## config.mk

```make
export PLATFORM = ihp-sg13g2
export DESIGN_NAME = sm_timer
export DESIGN_NICKNAME = d
export VERILOG_FILES = /design/src/rtl/sm_timer.sv
export SDC_FILE = /design/constraint.sdc
export NUM_CORES = 1
export LEC_CHECK = 0
export BUFFER_PORTS_ARGS = -buffer_cell sg13g2_buf_4
export CORE_ASPECT_RATIO = 1.1
export CORE_MARGIN = 35
export CORE_UTILIZATION = 30
export CTS_BUF_LIST = sg13g2_buf_2 sg13g2_buf_4 sg13g2_buf_8
export DETAILED_ROUTE_END_ITERATION = 7
export GPL_TIMING_DRIVEN = 0
export PLACE_DENSITY = 0.5
export SKIP_LAST_GASP = 1
export SYNTH_ARGS = -nofsm -noshare
export SYNTH_HDL_FRONTEND = slang
export SYNTH_SLANG_ARGS = --single-unit
```

## constraint.sdc

```tcl
create_clock -name clk -period 2.1 [get_ports clk]
set_clock_uncertainty 0.05 [all_clocks]
set_input_delay 0.21 -clock clk [delete_from_list [all_inputs] [get_ports clk]]
set_output_delay 0.21 -clock clk [all_outputs]
set_load 0.005 [all_outputs]
```

## src/rtl/sm_timer.sv

```systemverilog
// -----------------------------------------------------------------------------
// sm_timer -- programmable sample delay line built on a ring buffer.
//
// Every tick the incoming sample din is written into a MAX_DELAY-entry ring
// buffer. Once the pipeline has been refilled after reset or after a delay
// change, dout presents the sample written dly_cur-1 ticks before the current
// edge. The delay takes effect on the edge that loads it, so dout shows each
// sample dly_cur edges after it arrives. dout_valid tells downstream logic
// when dout is a genuine delayed sample.
//
// Parameters:
//   WIDTH       data lane width in bits
//   MAX_DELAY   largest programmable delay in ticks (40 ticks = 1 s game time)
//   RESET_DELAY delay in force after reset, 1..MAX_DELAY
//
// Ports:
//   clk        in   tick clock, rising edge active
//   rst_n      in   asynchronous reset, active low
//   din        in   sample captured every tick
//   dly_wr     in   load dly_val as the new delay (restarts the fill)
//   dly_val    in   requested delay in ticks, clamped to 1..MAX_DELAY
//   flush      in   empty the pipeline, keeping the delay
//                   (only present when SM_TIMER_FLUSH_EN is defined)
//   dly_cur    out  delay currently in force
//   dout       out  din delayed by dly_cur ticks, zero while not valid
//   dout_valid out  dout holds a genuine delayed sample
//
// Optional feature macro: SM_TIMER_FLUSH_EN adds the flush input.
// -----------------------------------------------------------------------------
module sm_timer #(
  parameter int WIDTH       = 8,
  parameter int MAX_DELAY   = 64,
  parameter int RESET_DELAY = 1
) (
  input  logic                           clk,
  input  logic                           rst_n,
  input  logic [WIDTH-1:0]               din,
  input  logic                           dly_wr,
  input  logic [$clog2(MAX_DELAY+1)-1:0] dly_val,
`ifdef SM_TIMER_FLUSH_EN
  input  logic                           flush,
`endif
  output logic [$clog2(MAX_DELAY+1)-1:0] dly_cur,
  output logic [WIDTH-1:0]               dout,
  output logic                           dout_valid
);

  localparam int DW = $clog2(MAX_DELAY + 1);
  localparam int PW = (MAX_DELAY > 1) ? $clog2(MAX_DELAY) : 1;

  typedef enum logic {
    FILL = 1'b0,
    RUN  = 1'b1
  } state_t;

  state_t             state;
  logic [DW-1:0]      fill_cnt;
  logic [PW-1:0]      wr_ptr;
  logic [WIDTH-1:0]   mem [MAX_DELAY];

  logic [DW-1:0]      dly_clamped;
  logic [DW-1:0]      back;
  logic [DW-1:0]      wr_ext;
  logic [DW-1:0]      rd_ext;
  logic [PW-1:0]      rd_ptr;
  logic [WIDTH-1:0]   sample;
  logic               flush_req;

`ifdef SM_TIMER_FLUSH_EN
  assign flush_req = flush;
`else
  assign flush_req = 1'b0;
`endif

  // Clamp the requested delay into the legal 1..MAX_DELAY window.
  always_comb begin
    dly_clamped = dly_val;
    if (dly_val == '0) begin
      dly_clamped = DW'(1);
    end else if (dly_val > DW'(MAX_DELAY)) begin
      dly_clamped = DW'(MAX_DELAY);
    end
  end

  // Read address: the entry written dly_cur-1 ticks ago, i.e. wr_ptr minus
  // (dly_cur-1) modulo MAX_DELAY. With dly_cur = MAX_DELAY this lands on
  // wr_ptr+1, the oldest entry, which is read before this edge overwrites
  // the slot it will be reused for. A delay of one means "this edge's din",
  // which is not in the buffer yet, so it bypasses the storage entirely.
  always_comb begin
    back   = dly_cur - DW'(1);
    wr_ext = DW'(wr_ptr);
    if (wr_ext >= back) begin
      rd_ext = wr_ext - back;
    end else begin
      rd_ext = wr_ext + DW'(MAX_DELAY) - back;
    end
    rd_ptr = PW'(rd_ext);
    sample = (dly_cur == DW'(1)) ? din : mem[rd_ptr];
  end

  // Sample storage. Deliberately not reset: anything stale is hidden by the
  // FILL phase, which never exposes an entry written before the fill began.
  always_ff @(posedge clk) begin
    if (rst_n) begin
      mem[wr_ptr] <= din;
    end
  end

  // Control FSM plus registered outputs. A delay load beats a flush; either
  // one restarts the fill and blanks the output on the same edge. In FILL
  // the counter tracks how many samples of the new pipeline have arrived,
  // and the edge that brings in sample number dly_cur switches to RUN.
  always_ff @(posedge clk or negedge rst_n) begin
    if (!rst_n) begin
      state      <= FILL;
      fill_cnt   <= '0;
      wr_ptr     <= '0;
      dly_cur    <= DW'(RESET_DELAY);
      dout       <= '0;
      dout_valid <= 1'b0;
    end else begin
      if (wr_ptr == PW'(MAX_DELAY - 1)) begin
        wr_ptr <= '0;
      end else begin
        wr_ptr <= wr_ptr + PW'(1);
      end

      if (dly_wr) begin
        dly_cur    <= dly_clamped;
        state      <= FILL;
        fill_cnt   <= '0;
        dout       <= '0;
        dout_valid <= 1'b0;
      end else if (flush_req) begin
        state      <= FILL;
        fill_cnt   <= '0;
        dout       <= '0;
        dout_valid <= 1'b0;
      end else begin
        case (state)
          FILL: begin
            if (fill_cnt + DW'(1) == dly_cur) begin
              state      <= RUN;
              fill_cnt   <= '0;
              dout       <= sample;
              dout_valid <= 1'b1;
            end else begin
              fill_cnt   <= fill_cnt + DW'(1);
              dout       <= '0;
              dout_valid <= 1'b0;
            end
          end
          RUN: begin
            dout       <= sample;
            dout_valid <= 1'b1;
          end
          default: begin
            state      <= FILL;
            fill_cnt   <= '0;
            dout       <= '0;
            dout_valid <= 1'b0;
          end
        endcase
      end
    end
  end

endmodule

```

==> results of run 1 <==
-- how the worst min path moves through the flow --
stage,to,slack [ns],cells past startpoint
2_1_floorplan,mem[13][6]$_DFFE_PP_,0.25,1
3_3_place_gp,mem[60][0]$_DFFE_PP_,0.26,1
3_5_place_dp,mem[40][3]$_DFFE_PP_,0.26,1
4_1_cts,dout[6]$_DFF_PN0_,0.04,4
5_1_grt,dout[6]$_DFF_PN0_,0.04,4
6_report,dout[6]$_DFF_PN0_,0.11,4
-- through the flow --
step | cells | total power [mW] | hold WS [ns] | utilization
2_1_floorplan | 2373 | 16.4 | 0.249 | -
3_3_place_gp | 2397 | 17.1 | 0.258 | 0.330
3_5_place_dp | 2509 | 17.3 | 0.259 | 0.335
4_1_cts | 2655 | 23.8 | 0.0394 | 0.360
5_1_grt | 2671 | 24.4 | 0.0400 | 0.362
6_report | 2671 | 23.8 | 0.106 | 0.362
-- cell type report --
class                           instances  area share
Clock inverter                          2    0.000225
Sequential cell                       541       0.469
Buffer                                222      0.0446
Timing Repair Buffer                  208      0.0470
Inverter                               16     0.00180
Clock buffer                           97      0.0405
Multi-Input combinational cell       1073       0.331
Tie cell                              512      0.0658
-- timing repair --
action / in CTS / in global routing
hold endpoints to repair: 9 / 0
hold buffers: 9 / 0
endpoints found under the setup margin: 32 / 55
resized for setup: 167 / 46
pin swaps: 30 / 41
setup buffers: 42 / 23
-- power groups by stage --
stage | sequential (mW) | clock, mW | combinational [mW]
2_1_floorplan | 14.5 | 0 | 1.86
3_3_place_gp | 14.6 | 0 | 2.56
3_5_place_dp | 14.6 | 0 | 2.71
4_1_cts | 14.5 | 6.24 | 3.06
5_1_grt | 14.5 | 6.64 | 3.32
6_report | 14.5 | 6.18 | 3.12
-- cells in the mapped netlist, drive strengths merged (8+ instances only) --
cell type and n:
nor2 75, xor2 9, nand4 17, a21oi 16, inv 16, mux4 115, nand2b 27, and2 8
a21o 10, a22oi 34, xnor2 16, dfrbpq 541, mux2 589, nand2 50, buf 231, o21ai 33
nand3 39
-- routing by layer --
layer   wire length, um  up-vias  share of wire  GRT usage
Metal2            60000     7719           0.54      0.158
Metal5               63        -        0.00057          0
Metal3            49500      249           0.44      0.107
Metal4             1920        4          0.017    0.00149
Metal1                -     8390              -          -
-- cells by family after synthesis --
| family | Yosys count | share of synthesized area |
|---|---|---|
| buffers and inverters | 247 | 0.0511 |
| DFF | 541 | 0.558 |
| xor gates and xnor gates | 25 | 0.00763 |
| muxes | 704 | 0.317 |
| other | 1 | 0.000153 |
| AOI/OAI and AO/OA | 99 | 0.0217 |
| and+or+nand+nor | 245 | 0.0449 |
-- registers in the layout (all words and copies together), names as in the netlist --
signal and flops:
dout_valid 1, dout 8, fill_cnt 7, dly_cur 7, wr_ptr 6, mem 512
-- worst max-delay path, stage by stage, from the launching register on --
cell and delay (ns):
dfrbpq_1 0.19, buf_8 0.08, buf_4 0.11, inv_4 0.05, nor2_2 0.12, nor2_2 0.07
xnor2_1 0.14, xor2_1 0.23, buf_8 0.15, buf_16 0.08, buf_4 0.10, mux4_1 0.31
mux2_1 0.17, nand2b_1 0.08, nand3_1 0.10
==> metrics.txt, run 1 <==
Worst setup SP type register; vias per cell 6.13; setup TNS -0.219 ns; DRT Pass-1 Iters 4; DRC viols 0; CTS tree built; Leakage 6600 nW; switching power 4.33 mW; fin crit period 2.17 ns; area grow syn2layout 18.8%; clk buf depth 3; Synth top area share 0.558; Die H 487 um; first-pass GRT wire length 158000 um; Worst Setup SP wr_ptr[3]$_DFF_PN0_; setup ws final -0.0731 ns; CTS Buf Count 85; # IOs 34; Worst VDD drop 4.23 mV; RSZ-0062 raised after global routing true; CP endpoint dout[0]$_DFF_PN0_; antenna violations before repair 2; Initial Utilization 0.304; CTS root buf buf_8; Pins Over Slew Limit 0; FP Rows 109; switching part of the total 0.182; worst reg2reg setup slack -0.07 ns; FILL cells 9492; max_cap viols 0; nets@finish 2677; total core area 156000 um2; commonest non-fill, non-tap cells in the layout 585 x mux2_1, 535 x dfrbpq_1, 512 x tiehi; share of layout cells above drive strength 1 0.112; highest clock rate 460 MHz; Seq/Total Area, Yosys 0.558; TAP cells 0; Final Hold Vio Count 0; gp weighted congestion 0.465; Post-DP HPWL 85500 um; Cells after Synth 1862; Synth Cell Area 47500 um2; Yosys top cell by area dfrbpq_1; 1st-iter DRT viols 734; top post-synthesis cells by area dfrbpq_1 56%, mux2_1 22%, mux4_1 9.2%; WP data required 2.29 ns; total routed wirelength 111000 um; hold path start dly_wr; clock latency on the worst-skew pair 0.39 ns; P_int 19.4 mW; crit-path max FO 8; violated checks fanout limit, setup timing; DIE AREA 219000 um2; Antenna diodes 0; Avg Cell Area, Syn 25.5 um2; die span in x 450 um; FF-to-FF End dout[0]$_DFF_PN0_; largest net degree at the start of global routing 17; leading cell type in the layout, fill and taps excluded mux2_1; max-fanout violation count 1; crit end category register; part of the power in registers 0.609; worst min path class primary input to register; placed instance area 52400 um2; Synth Warn # 1; clock-pin slew on the worst setup and hold paths 0.04 ns; dpl ws -1.33 ns; PortBufs 24; vias in the first global route 17694; Routed WL per cell 41.7 um; Main synth FF type dfrbpq_1; Slew HR 0.807; Setup CP Type register to register; r2r startpoint wr_ptr[3]$_DFF_PN0_; PwrDens 420 nW/um2; status finished with violations; Final setup viols 6; clock group share of total power 0.260; Slew @ Worst Pin 0.485 ns; final instance area 56500 um2; Multi-input gate area 18700 um2; r2r worst-path depth 14; register area 26500 um2; Sink Count 541; overall routing resource usage 0.0655; Logic pwr share 0.131; vias 16362; Tcrit/Tclk final 1.03; H-tree levels 4; Netlist cell types 39; worst endpoint data arrival time 2.37 ns; grt total ovfl 0; Yosys reg bits 541; ANT nets after route 0
Power figures use the tool's default switching activity.
==> run 2, diff against run 1 <==
--- a/config.mk
+++ b/config.mk
@@ -13,6 +13,7 @@
 export DETAILED_ROUTE_END_ITERATION = 7
 export GPL_TIMING_DRIVEN = 0
 export PLACE_DENSITY = 0.5
+export SETUP_SLACK_MARGIN = 0.02
 export SKIP_LAST_GASP = 1
 export SYNTH_ARGS = -nofsm -noshare
 export SYNTH_HDL_FRONTEND = slang
==> metrics.txt, run 2 (synthesis gave the netlist of run 1 again) <==
Worst VDD drop 4.24 mV (was 4.23 mV); DRT Pass-1 Iters 4 (unchanged); PortBufs 24 (unchanged); CTS root buf buf_8 (unchanged); FILL cells 9490 (was 9492); die span in x 450 um (unchanged); Routed WL per cell 41.8 um (was 41.7 um); nets@finish 2674 (was 2677); clock latency on the worst-skew pair 0.39 ns (about the same); worst endpoint data arrival time 2.36 ns (was 2.37 ns); ANT nets after route 0 (unchanged); status finished with violations (unchanged); clk buf depth 3 (unchanged); worst min path class primary input to register (unchanged); FF-to-FF End dout[0]$_DFF_PN0_ (unchanged); clock group share of total power 0.260 (about the same); worst reg2reg setup slack -0.06 ns (was -0.07 ns); CTS Buf Count 85 (unchanged); final instance area 56500 um2 (about the same); CTS tree built (unchanged); setup ws final -0.0608 ns (was -0.0731 ns); DRC viols 0 (unchanged); H-tree levels 4 (unchanged); Min-Delay Endpoint dout[6]$_DFF_PN0_ (unchanged); highest clock rate 463 MHz (was 460 MHz); Antenna diodes 0 (unchanged); clock-pin slew on the worst setup and hold paths 0.04 ns (about the same); DIE AREA 219000 um2 (unchanged); max_cap viols 0 (unchanged); Hold Path Depth 4 (unchanged); # IOs 34 (unchanged); Metal4 GRT Util 0.00149 (unchanged); Initial Utilization 0.304 (unchanged); Logic pwr share 0.131 (about the same); PwrDens 420 nW/um2 (about the same); placed cells 2509 (unchanged); total routed wirelength 111000 um (about the same); leading cell type in the layout, fill and taps excluded mux2_1 (unchanged); violated checks fanout limit, setup timing (unchanged); Post-DP HPWL 85500 um (unchanged); Post-Layout Cell Count 2668 (was 2671); Setup CP Type register to register (unchanged); Sink Count 541 (unchanged); total power 23.7 mW (was 23.8 mW); r2r worst-path depth 14 (unchanged); Die H 487 um (unchanged); part of the power in registers 0.609 (about the same); setup TNS -0.158 ns (was -0.219 ns); dpl ws -1.33 ns (unchanged); Pins Over Slew Limit 0 (unchanged); overall routing resource usage 0.0655 (unchanged); Final setup viols 5 (was 6); share of layout cells above drive strength 1 0.113 (was 0.112); gr busiest metal Metal2 (unchanged); Metal2 track demand over resource 0.158 (unchanged); switching part of the total 0.182 (about the same); vias in the first global route 17694 (unchanged); 1st-iter DRT viols 740 (was 734); grt total ovfl 0 (unchanged); total core area 156000 um2 (unchanged); Worst setup SP type register (unchanged); crit end category register (unchanged); Leakage 6600 nW (about the same); WP data required 2.30 ns (was 2.29 ns); hold path start dly_wr (unchanged); max FFs per register 512 (unchanged); commonest non-fill, non-tap cells in the layout 585 x mux2_1, 535 x dfrbpq_1, 512 x tiehi (unchanged); switching power 4.32 mW (was 4.33 mW); Tcrit/Tclk final 1.03 (about the same); Top reg by flops mem (unchanged); gp weighted congestion 0.465 (unchanged); vias per cell 6.12 (was 6.13); FP Rows 109 (unchanged); crit-path max FO 8 (unchanged); placed instance area 52400 um2 (unchanged); TAP cells 0 (unchanged); Slew HR 0.800 (was 0.807); largest net degree at the start of global routing 17 (unchanged); max-fanout violation count 1 (unchanged); Slew @ Worst Pin 0.502 ns (was 0.485 ns); vias 16317 (was 16362); GR Util Metal3 0.107 (unchanged); antenna violations before repair 2 (unchanged); RSZ-0062 raised after global routing true (unchanged); Util after Layout 0.361 (was 0.362); Final Hold Vio Count 0 (unchanged); r2r startpoint wr_ptr[3]$_DFF_PN0_ (unchanged); fin crit period 2.16 ns (was 2.17 ns); hold_ws 0.0957 ns (was 0.106 ns); P_int 19.4 mW (about the same); largest registers mem: 512 flops, dout: 8 flops (unchanged); first-pass GRT wire length 158000 um (unchanged); area grow syn2layout 18.8% (about the same)
==> run 2: cell count changes in the layout (fill, tap and decap cells not counted) <==
cell     change
nand2_1      -2
nand2_2      +2
buf_1        -3
==> run 2: worst max-delay path, stage by stage (launching register included) <==
cell and delay, ns:
dfrbpq_1 0.19, buf_8 0.08, buf_4 0.11, inv_4 0.05
nor2_2 0.11, nor2_2 0.07, xnor2_1 0.13, xor2_1 0.22
buf_8 0.14, buf_16 0.08, buf_4 0.10, mux4_1 0.30
mux2_1 0.16, nand2b_1 0.10, nand3_1 0.11
==> run 2: per-layer routing <==
metal   wire length (um)  vias up
Metal1                 -     8384
Metal2             60000     7700
Metal4              1880        2
Metal5                15        -
Metal3             49500      231
==> run 2: power groups by stage <==
stage | registers, mW | logic (mW) | clock network [mW]
2_1_floorplan | 14.5 | 1.86 | 0
3_3_place_gp | 14.6 | 2.56 | 0
3_5_place_dp | 14.6 | 2.71 | 0
4_1_cts | 14.5 | 3.06 | 6.24
5_1_grt | 14.5 | 3.32 | 6.64
6_report | 14.5 | 3.11 | 6.17
==> run 2: layout make-up <==
class	instances	area, um2	area share
repair buffers	207	2650	0.0468
multi-input cells	1073	18700	0.331
clock buffers	97	2290	0.0405
flip-flops and latches	541	26500	0.469
clock inverters	2	12.7	0.000225
tie cells	512	3720	0.0658
inverters	16	102	0.00180
plain buffers	220	2500	0.0443
==> run 2: worst max-delay path by stage <==
stage | to | depth (start not counted) | slack (ns) | start
after global routing | dout[0]$_DFF_PN0_ | 14 | -0.14 | wr_ptr[3]$_DFF_PN0_
after CTS | dout[1]$_DFF_PN0_ | 15 | -0.12 | dly_cur[2]$_DFFE_PN0P_
after detailed placement | dout[2]$_DFF_PN0_ | 15 | -1.33 | dly_cur[0]$_DFFE_PN1P_
after global placement | dout[1]$_DFF_PN0_ | 11 | -0.35 | dly_cur[0]$_DFFE_PN1P_
after floorplan | dout[0]$_DFF_PN0_ | 13 | 0.33 | wr_ptr[0]$_DFF_PN0_
final | dout[0]$_DFF_PN0_ | 14 | -0.06 | wr_ptr[3]$_DFF_PN0_
==> run 2: repair_timing <==
item | CTS | global route
hold buffers | 9 | 0
setup endpoints to repair | 47 | 85
gates cloned | 0 | 0
pin swaps | 30 | 42
setup buffers | 42 | 23
resized for setup | 168 | 49
endpoints found under the hold margin | 9 | 0
==> run 3, diff against run 2 <==
==> constraint.sdc (replaced) <==
create_clock -name clk -period 2.1 [get_ports clk]
set_clock_uncertainty 0.05 [all_clocks]
set_input_delay 0.105 -clock clk [delete_from_list [all_inputs] [get_ports clk]]
set_output_delay 0.105 -clock clk [all_outputs]
set_load 0.005 [all_outputs]
==> metrics.txt, run 3 (synthesis gave the netlist of run 1 again) <==
status finished with violations (unchanged); violated checks fanout limit, setup timing (unchanged); worst min path class primary input to register (unchanged); switching part of the total 0.182 (about the same); DRT Metal2 WL 60000 um (about the same); total core area 156000 um2 (unchanged); vias 16338 (was 16317); DR WL Metal3 49500 um (about the same); setup ws final -0.0607 ns (was -0.0608 ns); clock-pin slew on the worst setup and hold paths 0.04 ns (about the same); placed instance area 52400 um2 (unchanged); max incr delay on CP 0.31 ns (was 0.30 ns); Pins Over Slew Limit 0 (unchanged); WP data required 2.30 ns (about the same); CTS tree built (unchanged); Slew @ Worst Pin 0.527 ns (was 0.502 ns); H-tree levels 4 (unchanged); first-pass GRT wire length 158000 um (about the same); Hold Path Depth 3 (was 4); Slew HR 0.790 (was 0.800); ANT nets after route 0 (unchanged); worst reg2reg setup slack -0.06 ns (about the same); Critical-path top delay cell mux4_1 (unchanged); clock latency on the worst-skew pair 0.39 ns (about the same); FILL cells 9481 (was 9490); die span in x 450 um (unchanged); overall routing resource usage 0.0656 (was 0.0655); largest registers mem: 512 flops, dout: 8 flops (unchanged); vias in the first global route 17713 (was 17694); nets@finish 2680 (was 2674); CTS Buf Count 85 (unchanged); max_cap viols 0 (unchanged); commonest non-fill, non-tap cells in the layout 585 x mux2_1, 535 x dfrbpq_1, 512 x tiehi (unchanged); Sink Count 541 (unchanged); grt total ovfl 0 (unchanged); worst-path cell chain buf_8 > buf_4 > inv_4 > nor2_2 > nor2_2 > xnor2_1 > xor2_1 > buf_8 > buf_16 > buf_4 > mux4_1 > mux2_1 > nand2b_1 > nand3_1 (unchanged); detailed-routed wire length on Metal4 2030 um (was 1880 um); leading cell type in the layout, fill and taps excluded mux2_1 (unchanged); Setup CP Type register to register (unchanged); clk buf depth 3 (unchanged); PwrDens 420 nW/um2 (about the same); clock group share of total power 0.260 (about the same); part of the power in registers 0.609 (about the same); Routed WL per cell 41.7 um (was 41.8 um); 1st-iter DRT viols 725 (was 740); switching power 4.33 mW (was 4.32 mW); area grow syn2layout 19.0% (was 18.8%); r2r worst-path depth 14 (unchanged); CTS root buf buf_8 (unchanged); DIE AREA 219000 um2 (unchanged); DRT Pass-1 Iters 4 (unchanged); total routed wirelength 112000 um (was 111000 um); Initial Utilization 0.304 (unchanged); largest net degree at the start of global routing 17 (unchanged); vias per cell 6.11 (was 6.12); DRC viols 0 (unchanged); crit-path max FO 8 (unchanged); Tcrit/Tclk final 1.03 (about the same); share of layout cells above drive strength 1 0.113 (about the same); Antenna diodes 0 (unchanged); Logic pwr share 0.131 (about the same); max FFs per register 512 (unchanged); setup TNS -0.134 ns (was -0.158 ns); final instance area 56600 um2 (was 56500 um2); Top reg by flops mem (unchanged); worst endpoint data arrival time 2.36 ns (about the same); Final Hold Vio Count 0 (unchanged); Final setup viols 6 (was 5); antenna violations before repair 2 (unchanged); highest clock rate 463 MHz (about the same); FP Rows 109 (unchanged); Worst VDD drop 4.22 mV (was 4.24 mV); gp weighted congestion 0.465 (unchanged); P_int 19.4 mW (about the same); max-fanout violation count 1 (unchanged); Die H 487 um (unchanged); Post-DP HPWL 85500 um (unchanged); PortBufs 24 (unchanged); TAP cells 0 (unchanged); RSZ-0062 raised after global routing true (unchanged); Util after Layout 0.362 (was 0.361); Worst setup SP type register (unchanged); # IOs 34 (unchanged); fin crit period 2.16 ns (about the same); Leakage 6590 nW (was 6600 nW); crit end category register (unchanged)
run 3: cell types whose count changed in the layout (fill, tap and decap cells not counted):
cell / before / now
a21o_2: 4 / 3
dlygate4sd3_1: 9 / 15
a21o_1: 6 / 7
run 3: per-layer routing:
metal | share of wire | vias up | track usage
Metal1 | - | 8398 | -
Metal3 | 0.44 | 231 | 0.107
Metal5 | 0 | - | 0
Metal2 | 0.54 | 7709 | 0.158
Metal4 | 0.018 | 0 | 0.00149
run 3: layout make-up:
cell class,instances,area (um2),area share
flip-flops and latches,541,26500,0.469
multi-input cells,1073,18700,0.330
repair buffers,213,2740,0.0485
tie cells,512,3720,0.0657
clock buffers,97,2290,0.0404
clock inverters,2,12.7,0.000225
inverters,16,102,0.00180
plain buffers,220,2500,0.0443
run 3: power by group through the flow:
stage	sequential (mW)	clock, mW	combinational [mW]
floorplan	14.5	0	1.86
detailed placement	14.6	0	2.71
global placement	14.6	0	2.56
CTS	14.5	6.24	3.06
finish	14.5	6.18	3.12
global route	14.5	6.64	3.32
run 3: stage by stage:
stage | setup WS (ns) | power (mW) | hold slack (ns) | cells
6_report | -0.0607 | 23.8 | 0.0443 | 2674
5_1_grt | -0.141 | 24.4 | 0.00522 | 2674
4_1_cts | -0.124 | 23.8 | 0.0127 | 2661
3_5_place_dp | -1.33 | 17.3 | 0.237 | 2509
3_3_place_gp | -0.350 | 17.1 | 0.240 | 2397
2_1_floorplan | 0.335 | 16.4 | 0.152 | 2373
run 3: worst paths after layout:
path | start | endpoint
setup / recovery | wr_ptr[3]$_DFF_PN0_ | dout[0]$_DFF_PN0_
hold / removal | din[7] | mem[3][7]$_DFFE_PP_
setup reg to reg | wr_ptr[3]$_DFF_PN0_ | dout[0]$_DFF_PN0_
hold reg to reg | mem[44][1]$_DFFE_PP_ | mem[44][1]$_DFFE_PP_
max in group asynchronous | rst_n | fill_cnt[3]$_DFFE_PN0P_
min in group asynchronous | rst_n | wr_ptr[0]$_DFF_PN0_
run 3: what timing repair did:
item,4_1_cts,5_1_grt
hold buffers,15,0
endpoints found under the hold margin,11,0
pin swaps,30,41
endpoints found under the setup margin,47,85
setup buffers,42,22
gates resized for setup,168,48
run 3: critical path, delay by kind of cell (launching register included):
kind,cells,cell delay [ns]
muxes,2,0.48
DFF,1,0.19
xor gates and xnor gates,2,0.36
and+or+nand+nor,4,0.37
buffers and inverters,6,0.58
